### src/rtl/load_store_unit.sv
// Load/store initiator for a word-only unified memory: sub-word stores become
// read-modify-write, sub-word loads are extracted and extended from offset 0.
module load_store_unit #(
  parameter int MEM_BYTES   = 256,
  parameter bit CHECK_ALIGN = 1'b1
) (
  input  logic        clk,
  input  logic        reset,
  input  logic        req_valid,
  output logic        req_ready,
  input  logic        req_write,
  input  logic [2:0]  req_funct3,
  input  logic [31:0] req_addr,
  input  logic [31:0] req_wdata,
  output logic        rsp_valid,
  output logic [31:0] rsp_rdata,
  output logic        rsp_fault,
  output logic [31:0] mem_address,
  output logic [31:0] mem_writeData,
  output logic        mem_memRead,
  output logic        mem_memWrite,
  input  logic [31:0] mem_memData,
  output logic [2:0]  dbg_state
);

  // Handshake: a request transfers on a rising edge where req_valid && req_ready;
  // req_ready is high only in IDLE and out of reset, and rsp_valid pulses one cycle.
  typedef enum logic [2:0] {IDLE, LOAD, RMW_RD, WRITE, RESP} state_t;

  localparam logic [31:0] LAST_ADDR = 32'(MEM_BYTES - 4);

  state_t      state;
  logic [2:0]  funct3_q;
  logic [31:0] addr_q;
  logic [15:0] wdata_q;
  logic [31:0] merged_q;
  logic        illegal, misaligned, out_of_range, fault;
  logic [31:0] load_data;

  always_comb begin
    illegal      = 1'b0;
    misaligned   = 1'b0;
    out_of_range = req_addr > LAST_ADDR;
    if (req_write)
      illegal = !(req_funct3 == 3'b000 || req_funct3 == 3'b001 || req_funct3 == 3'b010);
    else
      illegal = (req_funct3 == 3'b011) || (req_funct3[2:1] == 2'b11);
    case (req_funct3[1:0])
      2'b01:   misaligned = req_addr[0];
      2'b10:   misaligned = req_addr[1:0] != 2'b00;
      default: misaligned = 1'b0;
    endcase
    fault = illegal || out_of_range || (CHECK_ALIGN && misaligned);
  end

  // The memory returns bytes addr..addr+3, so sub-word data sits at offset 0.
  always_comb begin
    case (funct3_q)
      3'b000:  load_data = {{24{mem_memData[7]}}, mem_memData[7:0]};
      3'b001:  load_data = {{16{mem_memData[15]}}, mem_memData[15:0]};
      3'b100:  load_data = {24'd0, mem_memData[7:0]};
      3'b101:  load_data = {16'd0, mem_memData[15:0]};
      default: load_data = mem_memData;
    endcase
  end

  always_ff @(posedge clk) begin
    if (reset) begin
      state     <= IDLE;
      funct3_q  <= 3'd0;
      addr_q    <= 32'd0;
      wdata_q   <= 16'd0;
      merged_q  <= 32'd0;
      rsp_valid <= 1'b0;
      rsp_rdata <= 32'd0;
      rsp_fault <= 1'b0;
    end else begin
      rsp_valid <= 1'b0;
      case (state)
        IDLE: begin
          if (req_valid) begin
            funct3_q <= req_funct3;
            addr_q   <= req_addr;
            wdata_q  <= req_wdata[15:0];
            if (fault) begin
              rsp_valid <= 1'b1;
              rsp_fault <= 1'b1;
              rsp_rdata <= 32'd0;
              state     <= RESP;
            end else if (!req_write) begin
              state <= LOAD;
            end else if (req_funct3 == 3'b010) begin
              merged_q <= req_wdata;
              state    <= WRITE;
            end else begin
              state <= RMW_RD;
            end
          end
        end
        LOAD: begin
          rsp_valid <= 1'b1;
          rsp_fault <= 1'b0;
          rsp_rdata <= load_data;
          state     <= RESP;
        end
        RMW_RD: begin
          merged_q <= funct3_q[0] ? {mem_memData[31:16], wdata_q}
                                  : {mem_memData[31:8], wdata_q[7:0]};
          state    <= WRITE;
        end
        WRITE: begin
          rsp_valid <= 1'b1;
          rsp_fault <= 1'b0;
          rsp_rdata <= 32'd0;
          state     <= RESP;
        end
        RESP:    state <= IDLE;
        default: state <= IDLE;
      endcase
    end
  end

  // Strobes are gated by reset so an aborted transaction can never write.
  assign req_ready     = (state == IDLE) && !reset;
  assign mem_memRead   = (state == LOAD || state == RMW_RD) && !reset;
  assign mem_memWrite  = (state == WRITE) && !reset;
  assign mem_address   = (state == LOAD || state == RMW_RD || state == WRITE) ? addr_q : 32'd0;
  assign mem_writeData = (state == WRITE) ? merged_q : 32'd0;
  assign dbg_state     = state;

endmodule
### config.mk
export PLATFORM = ihp-sg13g2
export DESIGN_NAME = load_store_unit
export DESIGN_NICKNAME = d
export VERILOG_FILES = /design/src/rtl/load_store_unit.sv
export SDC_FILE = /design/constraint.sdc
export NUM_CORES = 1
export LEC_CHECK = 0
export ABC_AREA = 1
export BUFFER_PORTS_ARGS = -buffer_cell sg13g2_buf_2
export CAP_MARGIN = 20
export CORE_MARGIN = 20
export CORE_UTILIZATION = 58
export DETAILED_ROUTE_END_ITERATION = 16
export GPL_ROUTABILITY_DRIVEN = 0
export PLACE_DENSITY_LB_ADDON = 0.2
export SLEW_MARGIN = 30
export SYNTH_ARGS = -nofsm -noshare
export SYNTH_HDL_FRONTEND = slang
export SYNTH_SLANG_ARGS = --single-unit
### constraint.sdc
create_clock -name clk -period 2.4 [get_ports clk]
set_input_delay 0.12 -clock clk [delete_from_list [all_inputs] [get_ports clk]]
set_output_delay 0.12 -clock clk [all_outputs]
set_load 0.01 [all_outputs]
* Word-level counts from Yosys, hierarchy flattened
Index checks and enable logic that the tools add are counted.
** Word-level totals
- Bits of input ports :: 103
- Output and inout port bits :: 104
- Logic and storage cells :: 75
- Bits in registers :: 120
** Cells by class
- $lt $le $gt $ge :: 1
- Equality and inequality tests :: 17
- Multiplexer cells :: 25
- Reduce and logical (&&, ||, !) cells :: 24
** Operator list (count)
- 32-bit two-way mux :: 8
- 32-bit case mux with 4 select lines :: 1
- 32-bit case mux with 3 select lines :: 1
- 32-bit case mux with 2 select lines :: 1
- 32-bit by 8-bit greater-than comparator with 1-bit output (second input constant) :: 1
- 16-bit two-way mux :: 1
- 3-bit by 2-bit == test with 1-bit output (second input constant) :: 4
- 2-bit inequality test (second input constant) :: 5
- 3-bit by 1-bit == test with 1-bit output (second input constant) :: 3
- 3-bit zero test :: 3
- 3-bit case mux with 3 select lines :: 1
- 1-bit logical OR :: 7
- 3-bit == test (second input constant) :: 2
- 1-bit two-way mux :: 6
- 3-bit two-way mux :: 2
- 1-bit case mux with 2 select lines :: 3
- 3-bit AND reduction :: 2
- 2-bit nonzero test :: 3
- 5-bit AND reduction :: 1
- 2-bit == test (second input constant) :: 2
- 1-bit logical AND :: 3
- 3-bit nonzero test :: 1
- 2-bit by 1-bit == test with 1-bit output (second input constant) :: 1
- 1-bit zero test :: 2
- 3 further kinds :: 3

* Depth between registers and ports, before layout
Gate-level depths: netlist of the first run.
- Depth after elaboration :: 10
- Depth in mapped cells :: 13
- Mapped depth without buffers :: 11

* Worst setup path before layout of the first run
No wires, ideal clock.
- Kind :: register -> register
- Start :: reg state[2], in the netlist dbg_state[2]
- End :: reg merged_q[0]
- Stages on the path, launching flop included :: 12
- Slack :: 1.250 ns
- Path buffers :: 2
- Clock period less this slack :: 1.150 ns
- Required time :: 2.282 ns
- Data arrival time :: 1.031 ns
- Cell sequence :: dfrbpq_1 > nor2_2 > nand2_1 > inv_2 > nand4_1 > nand2_2 > buf_8 > nand2_2 > buf_8 > nand2_2 > nand2_2 > nor2b_2
** On the way
- Word-level cells in the longest chain between the ends :: 3
- Elaborated cells on any way between the ends :: 9
- Classes of those cells :: 5 x eq/ne; 1 x mux; 3 x reduce/logical
** RTL lines
- start, declared :: RTL line 32 : state_t state;
- start signal, assigned :: RTL line 69 : state <= IDLE;
- start signal, assigned :: RTL line 89 : state <= RESP;
- start signal, assigned :: RTL line 91 : state <= LOAD;
- 3-bit by 2-bit == test with 1-bit output / 3-bit zero test (equally long branches) :: RTL line 79 : case (state)
- 2-bit nonzero test (no source line) / 2-bit inequality test (equally long branches)
- 5-bit AND reduction (no source line)
- end signal, assigned :: RTL line 93 : merged_q <= req_wdata;
- end signal, assigned :: RTL line 107 : merged_q <= funct3_q[0] ? {mem_memData[31:16], wdata_q}
- end, declared :: RTL line 36 : logic [31:0] merged_q;
Parallel ways exist; a longest one is shown, timed or not.
A chain may end at the register's enable or synchronous reset.

* Final worst setup path of the first run
- Start :: in req_write
- End :: reg rsp_rdata[5]
** On the way
- Word-level cells in the longest chain between the ends :: 5
** RTL lines
- start, declared :: RTL line 11 : input logic req_write,
- 1-bit two-way mux :: RTL line 44 : if (req_write)
- 1-bit logical OR (2 in series) :: RTL line 53 : fault = illegal || out_of_range || (CHECK_ALIGN && misaligned);
- 2-bit inequality test (no source line)
- 3-bit AND reduction (no source line)
- end signal, assigned :: RTL line 103 : rsp_rdata <= load_data;
- end, declared :: RTL line 16 : output logic [31:0] rsp_rdata,
Every way passes these cells.

==> qor.csv, run 1 <==
stage;metric;value;unit
drt;drt_wl_total;31170;um
yosys;ys_ff_latch;120;
floorplan;die_x;184.5;um
yosys;synthesis.area;12120;um2
timing;finalSetupTns;0;ps
power;swShare;17.39;%
clocking;cts_sinks;120;
floorplan;ios;207;
setup_path;cp.arrival;2080;ps
finish;drive_gt1_share;28.46;%
drt;ant_nets;0;
finish;nNetsFinal;1411;
power;ir_drop;6.164;mV
placement;io_buffers;206;
timing;hold_viol_final;0;
placement;dp_slack;810.3;ps
setup_path;cpLargestDelayFamily;buffers and inverters;
timing;relSlewSlack;87.99;%
global_routing;grt_pass1_wl;47160;um
min_path;holdPathEnd;funct3_q[2];
setup_path;reg2reg_from;dbg_state[2];
drt;drt_iter0_markers;387;
setup_path;r2r_cells;10;
setup_path;slowest_delay;390;ps
floorplan;dieArea;34050;um2
setup_path;r2r_setup_slack;700;ps
power;p_total;5.962;mW
clocking;path_clk_slew;20;ps
yosys;synth_top_flop_cell;dfrbpq_1;
clocking;clk_path_buf_depth;3;
min_path;hold_class;in2reg;
timing;setup_ws;568.3;ps
yosys;synth_comb_area_leader;simple AND/OR/NAND/NOR gates;
clocking;tritoncts;done;
clocking;cts_made_buffers;49;
floorplan;n_tap_cell;0;
setup_path;r2r-end;rsp_rdata[5];
drt;metal2_length;17020;um
drt;wl_per_cell;23.72;um
yosys;synth_xor_area_share;0;%
global_routing;grt-ovfl-total;0;
timing;drv_fanout;1;
yosys;yosysSeqAreaShare;48.52;%
yosys;ys_types;25;
finish;num_antenna_cells;0;
setup_path;path_common_cell;nand2_1;
flow_run;maxCapViolCount;0;
yosys;synthSimpleGateAreaFrac;25.89;%
finish;instances_no_fill;1314;
power;p_sw;1.037;mW
timing;setup_viol;0;
clocking;cts_resized;0;
min_path;whs_path_depth;3;
yosys;syn_inst;855;
setup_path;endpoint_kind;flip-flop;
timing;post-route-period-util;76.32;%
global_routing;grt_pass1_vias;6882;
clocking;htreeDepth;5;
clocking;worstSkewPairLatency;370;ps
floorplan;start_util;60.16;%
power;p_leak;331.2;nW
yosys;avgSynthCellArea;14.17;um2
yosys;synth_compound_area_share;15.56;%
timing;min_period;1832;ps
setup_path;cp.required;2650;ps
finish;area_growth;43.16;%
setup_path;start_kind;input pin;
min_path;hold_start;req_funct3[2];
power;intPower;4.925;mW
yosys;yosysWarnings;1;
drt;drc;0;
timing;worstMarginPinSlew;301.1;ps
setup_path;cpMaxStageDelayCell;dlygate4sd3_1;
timing;maxSlewViolCount;0;
placement;dpl.hpwl;22380;um
setup_path;crit_fanout;8;
drt;vias;6855;
global_routing;grt_max_degree;17;
drt;metal3WireLength;12490;um
run_status;status;finished with violations;
floorplan;fp.dieH;184.5;um
timing;clock_skew;16.28;ps
drt;wl_metal4;1548;um
floorplan;core-area;20140;um2
clocking;cts_root_buf;buf_8;
power;clock_power_share;46.8;%
timing;rsz0062_at_grt;false;
setup_path;path_cells;dlygate4sd3_1, buf_2, nand2_1, nand2_1, nor2_2, nand2_2, nor2_2, nand2_1, nand2b_1, and2_1, buf_1, a22oi_1, nor2_1, dlygate4sd3_1;
global_routing;grt_use_total;12.24;%
placement;dp.cells;1200;
drt;vias_per_cell;5.217;
power;p_comb_share;6.2;%
power;power_density;343.7;nW/um2
power;p_seq_share;47.0;%
drt;dr.pass1.iters;5;
setup_path;critical_path_class;in2reg;
global_routing;antenna_found_initial;0;
yosys;synth_mux_area_share;0;%
run_status;violations;max-fanout violations;
timing;max_freq;545.9;MHz
floorplan;rows;37;
setup_path;cp_num_buf_inv;4;
-- routing by layer --
metal	part of all wire, %	track usage [%]
Metal3	40	17.36
Metal2	55	33.07
Metal5	0.35	0.1141
Metal4	5.0	0.3196
-- cell usage in the layout (no fill, tap or decap), types with 30 or more instances in the layout --
cell,count
buf_2,206
inv_1,122
dfrbpq_1,120
tiehi,120
o21ai_1,109
nor2_1,92
nand2_1,86
a21oi_1,86
buf_1,81
nand2_2,68
dlygate4sd3_1,57
nand3_1,35
buf_8,33
nor2b_2,30
-- registers in the layout, indices dropped and copies added, names as in the netlist --
register and flops:
rsp_fault 1, rsp_rdata 32, rsp_valid 1, merged_q 32
dbg_state 3, funct3_q 3, wdata_q 16, addr_q 32
-- how the worst max path moves through the flow --
stage                            start              to  slack [ps]  cells after the start
final                        req_write    rsp_rdata[5]         570                     14
after global routing      dbg_state[2]  mem_address[4]         420                      8
after CTS                 dbg_state[2]  mem_address[3]         630                      8
after detailed placement  req_addr[23]    merged_q[28]         810                     14
after global placement    req_addr[23]    merged_q[25]         900                     14
after floorplan           dbg_state[2]     merged_q[0]        1250                     11
-- power by group through the flow --
stage | registers, mW | logic (mW) | clock network, mW
global route | 2.80 | 0.406 | 2.91
finish | 2.80 | 0.369 | 2.79
floorplan | 2.82 | 0.179 | 0
CTS | 2.80 | 0.353 | 2.79
global placement | 2.82 | 0.284 | 0
detailed placement | 2.82 | 0.290 | 0
-- synthesized netlist by cell type, types with 3 or more instances --
master      n  area [um2]
buf_1      40       290.3
nor2_1     92       667.7
nor2b_1     3       27.22
a22oi_1     8       86.79
nand2_1    86       624.2
nand2b_1   17       154.2
nor2_2     18       196.0
dfrbpq_1  120        5879
a21oi_1    86       780.2
inv_1     114       620.5
nand3_1    35       317.5
nor2b_2    30       381.0
buf_4       3       43.55
buf_8       5       117.9
nand2_2    68       740.3
buf_2      13       117.9
o21ai_1   109       988.8
-- worst register-to-register path, delay by kind of cell, from the launching register on --
kind / cells / stage delay (ps)
buf+inv: 3 / 650
compound gates: 1 / 100
flops: 1 / 190
simple gates: 6 / 650
-- cell families (layout without fill, tap and decap cells) --
group,count (synthesis),after routing
other,1,120
buffers and inverters,177,517
DFF,120,120
and+or+nand+nor,352,352
AOI/OAI and AO/OA,205,205
-- final cells by class --
type                       count  area [um2]
clock inverter                 8       43.55
inverter                     116       638.7
fill                         705        2794
clock buffer                  49        1504
multi-input combinational    557        5022
sequential                   120        5879
tie                          120       870.9
timing repair buffer         344        3387
-- timing repair --
action | in CTS | in global routing
hold endpoints to repair | 56 | 0
hold buffers | 57 | 0
setup buffers | 0 | 0
-- stage by stage --
stage / hold slack, ps / cell area [um2] / util, %
2_1_floorplan: 202.1 / 12980 / -
3_3_place_gp: 278.9 / 14870 / 73.82
3_5_place_dp: 282.7 / 14870 / 73.82
4_1_cts: 26.65 / 17350 / 86.13
5_1_grt: 24.06 / 17350 / 86.13
6_report: 39.86 / 17350 / 86.13
No activity file was read; power rests on OpenSTA's default activity.
==> run 2: changes to the inputs <==
--- a/config.mk
+++ b/config.mk
@@ -9,7 +9,7 @@
 export BUFFER_PORTS_ARGS = -buffer_cell sg13g2_buf_2
 export CAP_MARGIN = 20
 export CORE_MARGIN = 20
-export CORE_UTILIZATION = 58
+export CORE_UTILIZATION = 54
 export DETAILED_ROUTE_END_ITERATION = 16
 export GPL_ROUTABILITY_DRIVEN = 0
 export PLACE_DENSITY_LB_ADDON = 0.2
==> constraint.sdc (replaced) <==
create_clock -name clk -period 1.7 [get_ports clk]
set_input_delay 0.085 -clock clk [delete_from_list [all_inputs] [get_ports clk]]
set_output_delay 0.085 -clock clk [all_outputs]
set_load 0.01 [all_outputs]
==> qor.csv, run 2 (synthesis results as in run 1) <==
stage;metric;value;unit;change
clocking;cts_root_buf;buf_8;;unchanged
setup_path;crit_fanout;7;;was 8
finish;fillers;859;;was 705
floorplan;start_util;56.51;%;was 60.16%
drt;drc;0;;unchanged
drt;wl_per_cell;23.66;um;was 23.72 um
global_routing;grt_pass1_vias;6993;;was 6,882
min_path;hold_class;in2reg;;unchanged
clocking;clk_path_buf_depth;3;;unchanged
power;p_leak;390.7;nW;was 331.2 nW
power;ir_drop;7.579;mV;was 6.164 mV
drt;ant_nets;0;;unchanged
floorplan;rows;38;;was 37
setup_path;cpMaxStageDelayCell;nand2_1;;was dlygate4sd3_1
drt;metal3WireLength;12830;um;was 12,490 um
finish;final_cell_mix;buf_2 (210), inv_1 (122), dfrbpq_1 (120), tiehi (120), o21ai_1 (109);;was buf_2 (206), inv_1 (122), dfrbpq_1 (120), tiehi (120), o21ai_1 (109)
finish;drive_gt1_share;28.70;%;was 28.46%
finish;area_growth;45.24;%;was 43.16%
setup_path;cp.arrival;1480;ps;was 2080 ps
timing;relSlewSlack;80.00;%;was 87.99%
floorplan;fp.dieH;189.8;um;was 184.5 um
drt;drt_wl_total;31490;um;was 31,170 um
clocking;htreeDepth;5;;unchanged
setup_path;critical_path_class;reg2out;;was in2reg
drt;wl_metal4;1594;um;was 1548 um
flow_run;maxCapViolCount;0;;unchanged
global_routing;grt_max_degree;17;;unchanged
placement;dp.cells;1207;;was 1,200
clocking;cts_sinks;120;;unchanged
power;p_sw;1.423;mW;was 1.037 mW
timing;min_period;1568;ps;
setup_path;slowest_delay;320;ps;was 390 ps
timing;worstMarginPinSlew;501.4;ps;was 301.1 ps
clocking;cts_made_buffers;49;;unchanged
power;p_comb_share;6.5;%;was 6.2%
run_status;status;finished with violations;;unchanged
setup_path;cp.required;1620;ps;was 2650 ps
floorplan;ios;207;;unchanged
finish;multi_input_area;5030;um2;was 5022 um2
timing;hold_viol_final;0;;unchanged
placement;io_buffers;206;;unchanged
floorplan;die_x;189.8;um;was 184.5 um
global_routing;grt_pass1_wl;48130;um;was 47,160 um
timing;setup_viol;0;;unchanged
finish;num_antenna_cells;0;;unchanged
global_routing;grt_use_total;11.72;%;was 12.24%
finish;layout_commonest_cell;buf_2;;unchanged
timing;clock_skew;8.301;ps;was 16.28 ps
floorplan;n_tap_cell;0;;unchanged
timing;post-route-period-util;92.26;%;
timing;max_freq;637.6;MHz;
drt;vias_per_cell;5.234;;was 5.217
floorplan;core-area;21440;um2;was 20,140 um2
setup_path;path_cells;nor2b_1, nand2_1, buf_1, nor2_1, buf_2;;was dlygate4sd3_1, buf_2, nand2_1, nand2_1, nor2_2, nand2_2, nor2_2, nand2_1, nand2b_1, and2_1, buf_1, a22oi_1, nor2_1, dlygate4sd3_1
run_status;violations;max-fanout violations;;unchanged
power;intPower;6.969;mW;was 4.925 mW
finish;reg_top3;addr_q: 32 flops, merged_q: 32 flops, rsp_rdata: 32 flops;;unchanged
power;p_seq_share;47.1;%;was 47.0%
timing;drv_fanout;1;;unchanged
timing;maxSlewViolCount;0;;unchanged
setup_path;start_kind;flip-flop;;was input pin
clocking;path_clk_slew;20;ps;about the same
floorplan;dieArea;36020;um2;was 34,050 um2
power;swShare;16.96;%;was 17.39%
power;power_density;476.9;nW/um2;was 343.7 nW/um2
timing;rsz0062_at_grt;true;;was false
global_routing;antenna_found_initial;0;;unchanged
drt;dr.pass1.iters;4;;was 5
clocking;worstSkewPairLatency;360;ps;was 370 ps
drt;vias;6967;;was 6,855
finish;instances_no_fill;1331;;was 1,314
drt;metal2_length;17040;um;was 17,020 um
power;clock_power_share;46.4;%;was 46.8%
power;p_total;8.392;mW;was 5.962 mW
clocking;tritoncts;done;;unchanged
finish;final-seq-area;5879;um2;unchanged
finish;nNetsFinal;1428;;was 1,411
placement;dpl.hpwl;23030;um;was 22,380 um
drt;drt_iter0_markers;498;;was 387
global_routing;grt-ovfl-total;0;;unchanged
setup_path;endpoint_kind;output pin;;was flip-flop
-- run 2: cell count changes in the layout (fill, tap and decap cells not counted), sizes merged --
cell / before / now
dlygate4sd3: 57 / 66
buf: 336 / 344
-- run 2: cell type report --
| cell class | instances | area share, % |
|---|---|---|
| clock buffers | 49 | 8.547 |
| clock inverters | 8 | 0.2474 |
| inverters | 116 | 3.629 |
| multi-input cells | 557 | 28.58 |
| flip-flops and latches | 120 | 33.41 |
| tie cells | 120 | 4.949 |
| repair buffers | 361 | 20.64 |
-- run 2: metrics by stage --
step                setup slack [ps]  area [um2]  utilization [%]  hold WS [ps]  TNS (ps)
finish                         131.5       17600            82.07         35.44         0
floorplan                      550.3       12980                -         167.1         0
detailed placement             76.86       14950            69.74         265.9         0
global placement               301.0       14940            69.67         263.1         0
global route                  -16.82       17600            82.07         17.68    -33.49
CTS                            69.61       17580            81.99         5.739         0
-- run 2: power by group through the flow --
stage	Sequential, mW	Clock (mW)	Combinational [mW]
floorplan	3.98	0	0.253
global placement	3.98	0	0.412
global route	3.96	4.06	0.597
finish	3.96	3.89	0.543
detailed placement	3.98	0	0.421
CTS	3.96	3.91	0.518
-- run 2: metal layers --
layer	vias to the layer above	GRT usage [%]	part of all wire [%]
Metal5	-	0	0.092
Metal4	3	0.3586	5.1
Metal3	253	17.13	41
Metal2	3100	31.06	54
Metal1	3611	-	-
-- run 2: critical path: cells and delay by family (launching register included) --
family | cells | cell delay (ps)
and+or+nand+nor | 3 | 610
buffers and inverters | 2 | 320
DFF | 1 | 200
-- run 2: what timing repair did --
action | 4_1_cts | 5_1_grt
endpoints found under the setup margin | 0 | 18
hold endpoints to repair | 64 | 0
resized for setup | 0 | 4
setup buffers | 0 | 1
hold buffers | 66 | 0
-- run 2: path summary, 6_finish.rpt --
| kind | end | cells past startpoint | slack [ps] | from |
|---|---|---|---|---|
| worst min register to register | wdata_q[0] | 2 | 290 | wdata_q[0] |
| worst max-delay path | mem_writeData[14] | 5 | 130 | dbg_state[0] |
| worst min-delay path | rsp_rdata[13] | 5 | 40 | mem_memData[13] |
| worst max register to register | merged_q[10] | 10 | 260 | dbg_state[2] |
==> run 3: changes to the inputs <==
--- a/config.mk
+++ b/config.mk
@@ -12,6 +12,7 @@
 export CORE_UTILIZATION = 54
 export DETAILED_ROUTE_END_ITERATION = 16
 export GPL_ROUTABILITY_DRIVEN = 0
+export GPL_TIMING_DRIVEN = 0
 export PLACE_DENSITY_LB_ADDON = 0.2
 export SLEW_MARGIN = 30
 export SYNTH_ARGS = -nofsm -noshare
==> qor.csv, run 3 (synthesis results as in run 1) <==
stage;metric;value;unit;change
finish;final_cell_mix;buf_2 (228), inv_1 (122), tiehi (120), dfrbpq_1 (117), o21ai_1 (109);;was buf_2 (210), inv_1 (122), dfrbpq_1 (120), tiehi (120), o21ai_1 (109)
setup_path;cp.arrival;1510;ps;was 1480 ps
clocking;htreeDepth;5;;unchanged
floorplan;fp.dieH;189.8;um;unchanged
timing;maxSlewViolCount;0;;unchanged
floorplan;n_tap_cell;0;;unchanged
setup_path;r2r_setup_slack;130;ps;was 260 ps
clocking;clk_path_buf_depth;3;;unchanged
placement;place_area;15280;um2;was 14,950 um2
setup_path;cpLargestDelayFamily;buffers and inverters;;was simple AND/OR/NAND/NOR gates
clocking;path_clk_slew;20;ps;about the same
timing;clock_skew;5.853;ps;was 8.301 ps
floorplan;dieArea;36020;um2;unchanged
global_routing;grt_pass1_vias;7535;;was 6,993
drt;dr.pass1.iters;4;;unchanged
setup_path;cp.required;1620;ps;about the same
run_status;status;finished with violations;;unchanged
clocking;worstSkewPairLatency;370;ps;was 360 ps
timing;min_period;1595;ps;was 1568 ps
finish;area_growth;49.18;%;was 45.24%
timing;setup_ws;105.0;ps;was 131.5 ps
timing;setup_viol;0;;unchanged
drt;wl_per_cell;24.95;um;was 23.66 um
timing;worstMarginPinSlew;266.8;ps;was 501.4 ps
finish;stdcell_area;18080;um2;was 17,600 um2
setup_path;cpMaxStageDelayCell;dfrbpq_2;;was nand2_1
power;power_density;468.0;nW/um2;was 476.9 nW/um2
timing;post-route-period-util;93.83;%;was 92.26%
setup_path;endpoint_kind;output pin;;unchanged
drt;drc;0;;unchanged
drt;drt_iter0_markers;491;;was 498
finish;reg_top3;addr_q: 32 flops, merged_q: 32 flops, rsp_rdata: 32 flops;;unchanged
setup_path;start_kind;flip-flop;;unchanged
clocking;tritoncts;done;;unchanged
placement;dp_slack;-143.6;ps;was 76.86 ps
finish;layout_commonest_cell;buf_2;;unchanged
finish;drive_gt1_share;30.87;%;was 28.70%
global_routing;grt_use_total;12.64;%;was 11.72%
drt;drt_wl_total;34110;um;was 31,490 um
setup_path;path_cells;nor2_2, nand2_2, buf_8, inv_4, buf_8, buf_8, buf_8, nor2_2, buf_2, buf_1, nor2_1, buf_2;;was nor2b_1, nand2_1, buf_1, nor2_1, buf_2
placement;io_buffers;206;;unchanged
finish;nNetsFinal;1464;;was 1,428
power;ir_drop;18.18;mV;was 7.579 mV
setup_path;critical_path_class;reg2out;;unchanged
drt;ant_nets;0;;unchanged
timing;finalSetupTns;0;ps;unchanged
min_path;hold_class;in2reg;;unchanged
floorplan;rows;38;;unchanged
global_routing;grt_max_degree;17;;unchanged
floorplan;die_x;189.8;um;unchanged
clocking;cts_root_buf;buf_8;;unchanged
finish;fillers;790;;was 859
finish;num_antenna_cells;0;;unchanged
setup_path;path_common_cell;buf_8;;
drt;vias_per_cell;5.298;;was 5.234
floorplan;start_util;56.51;%;unchanged
global_routing;grt_pass1_wl;51670;um;was 48,130 um
floorplan;ios;207;;unchanged
timing;relSlewSlack;89.36;%;was 80.00%
setup_path;slowest_delay;200;ps;was 320 ps
global_routing;grt-ovfl-total;0;;unchanged
floorplan;core-area;21440;um2;unchanged
run_status;violations;max-fanout violations;;unchanged
timing;rsz0062_at_grt;false;;was true
placement;dpl.hpwl;25020;um;was 23,030 um
setup_path;cp_num_buf_inv;8;;was 2
setup_path;crit_fanout;8;;was 7
power;p_leak;379.9;nW;was 390.7 nW
clocking;cts_made_buffers;49;;unchanged
timing;hold_viol_final;0;;unchanged
clocking;cts_sinks;120;;unchanged
timing;drv_fanout;1;;unchanged
global_routing;antenna_found_initial;0;;unchanged
drt;vias;7243;;was 6,967
timing;max_freq;626.9;MHz;was 637.6 MHz
flow_run;maxCapViolCount;0;;unchanged
## run 3: changes by cell type in the layout (fill, tap and decap cells not counted), moves of 2 or more
| cell | before | now |
|---|---|---|
| buf_2 | 210 | 228 |
| buf_8 | 35 | 44 |
| buf_1 | 83 | 89 |
| buf_4 | 0 | 6 |
| dfrbpq_1 | 120 | 117 |
| dfrbpq_2 | 0 | 3 |
| dlygate4sd3_1 | 66 | 63 |
| nand2_1 | 86 | 84 |
| nand2_2 | 68 | 70 |
## run 3: path summary, 6_finish.rpt
check / cells after the start / start / endpoint
worst min-delay path: 5 / mem_memData[14] / rsp_rdata[14]
worst max register to register: 13 / funct3_q[1] / rsp_rdata[29]
worst max-delay path: 12 / dbg_state[0] / mem_address[8]
worst min register to register: 2 / addr_q[4] / addr_q[4]
## run 3: what timing repair did
| action | CTS | global route |
|---|---|---|
| hold buffers | 63 | 0 |
| gates resized for setup | 24 | 17 |
| pin swaps | 1 | 3 |
| setup buffers | 5 | 3 |
| endpoints found under the hold margin | 65 | 0 |
| setup endpoints to repair | 67 | 76 |
## run 3: layer usage
layer,global-route usage (%),vias to the layer above,routed length (um)
Metal5,0,-,70
Metal4,0.6429,7,1965
Metal3,18.98,308,13960
Metal2,32.58,3239,18110
Metal1,-,3689,-
## run 3: report_power, final
part           internal, mW  total (mW)  switching, mW
clock network          2.80        3.92           1.12
logic                 0.254       0.584          0.329
registers              3.94        3.96         0.0169
## run 3: area by class of cell
class	instances	area, um2	area share [%]
inverters	116	638.7	3.533
clock buffers	49	1504	8.322
clock inverters	8	43.55	0.2409
repair buffers	336	3485	19.28
plain buffers	61	604.2	3.343
multi-input cells	557	5044	27.91
tie cells	120	870.9	4.818
flip-flops and latches	120	5884	32.55
## run 3: per-stage QoR
step	total power, mW	instances	hold slack [ps]	utilization (%)
2_1_floorplan	4.231	974	167.1	-
3_3_place_gp	4.399	1180	270.1	69.25
3_5_place_dp	4.439	1239	277.7	71.25
4_1_cts	8.434	1364	0.1719	83.83
5_1_grt	8.683	1367	6.480	84.30
6_report	8.459	1367	13.61	84.30
## run 3: worst min-delay path, stage by stage
cell and delay (ps):
buf_2 60, inv_1 30, o21ai_1 60, nand2_1 40, a21oi_1 60
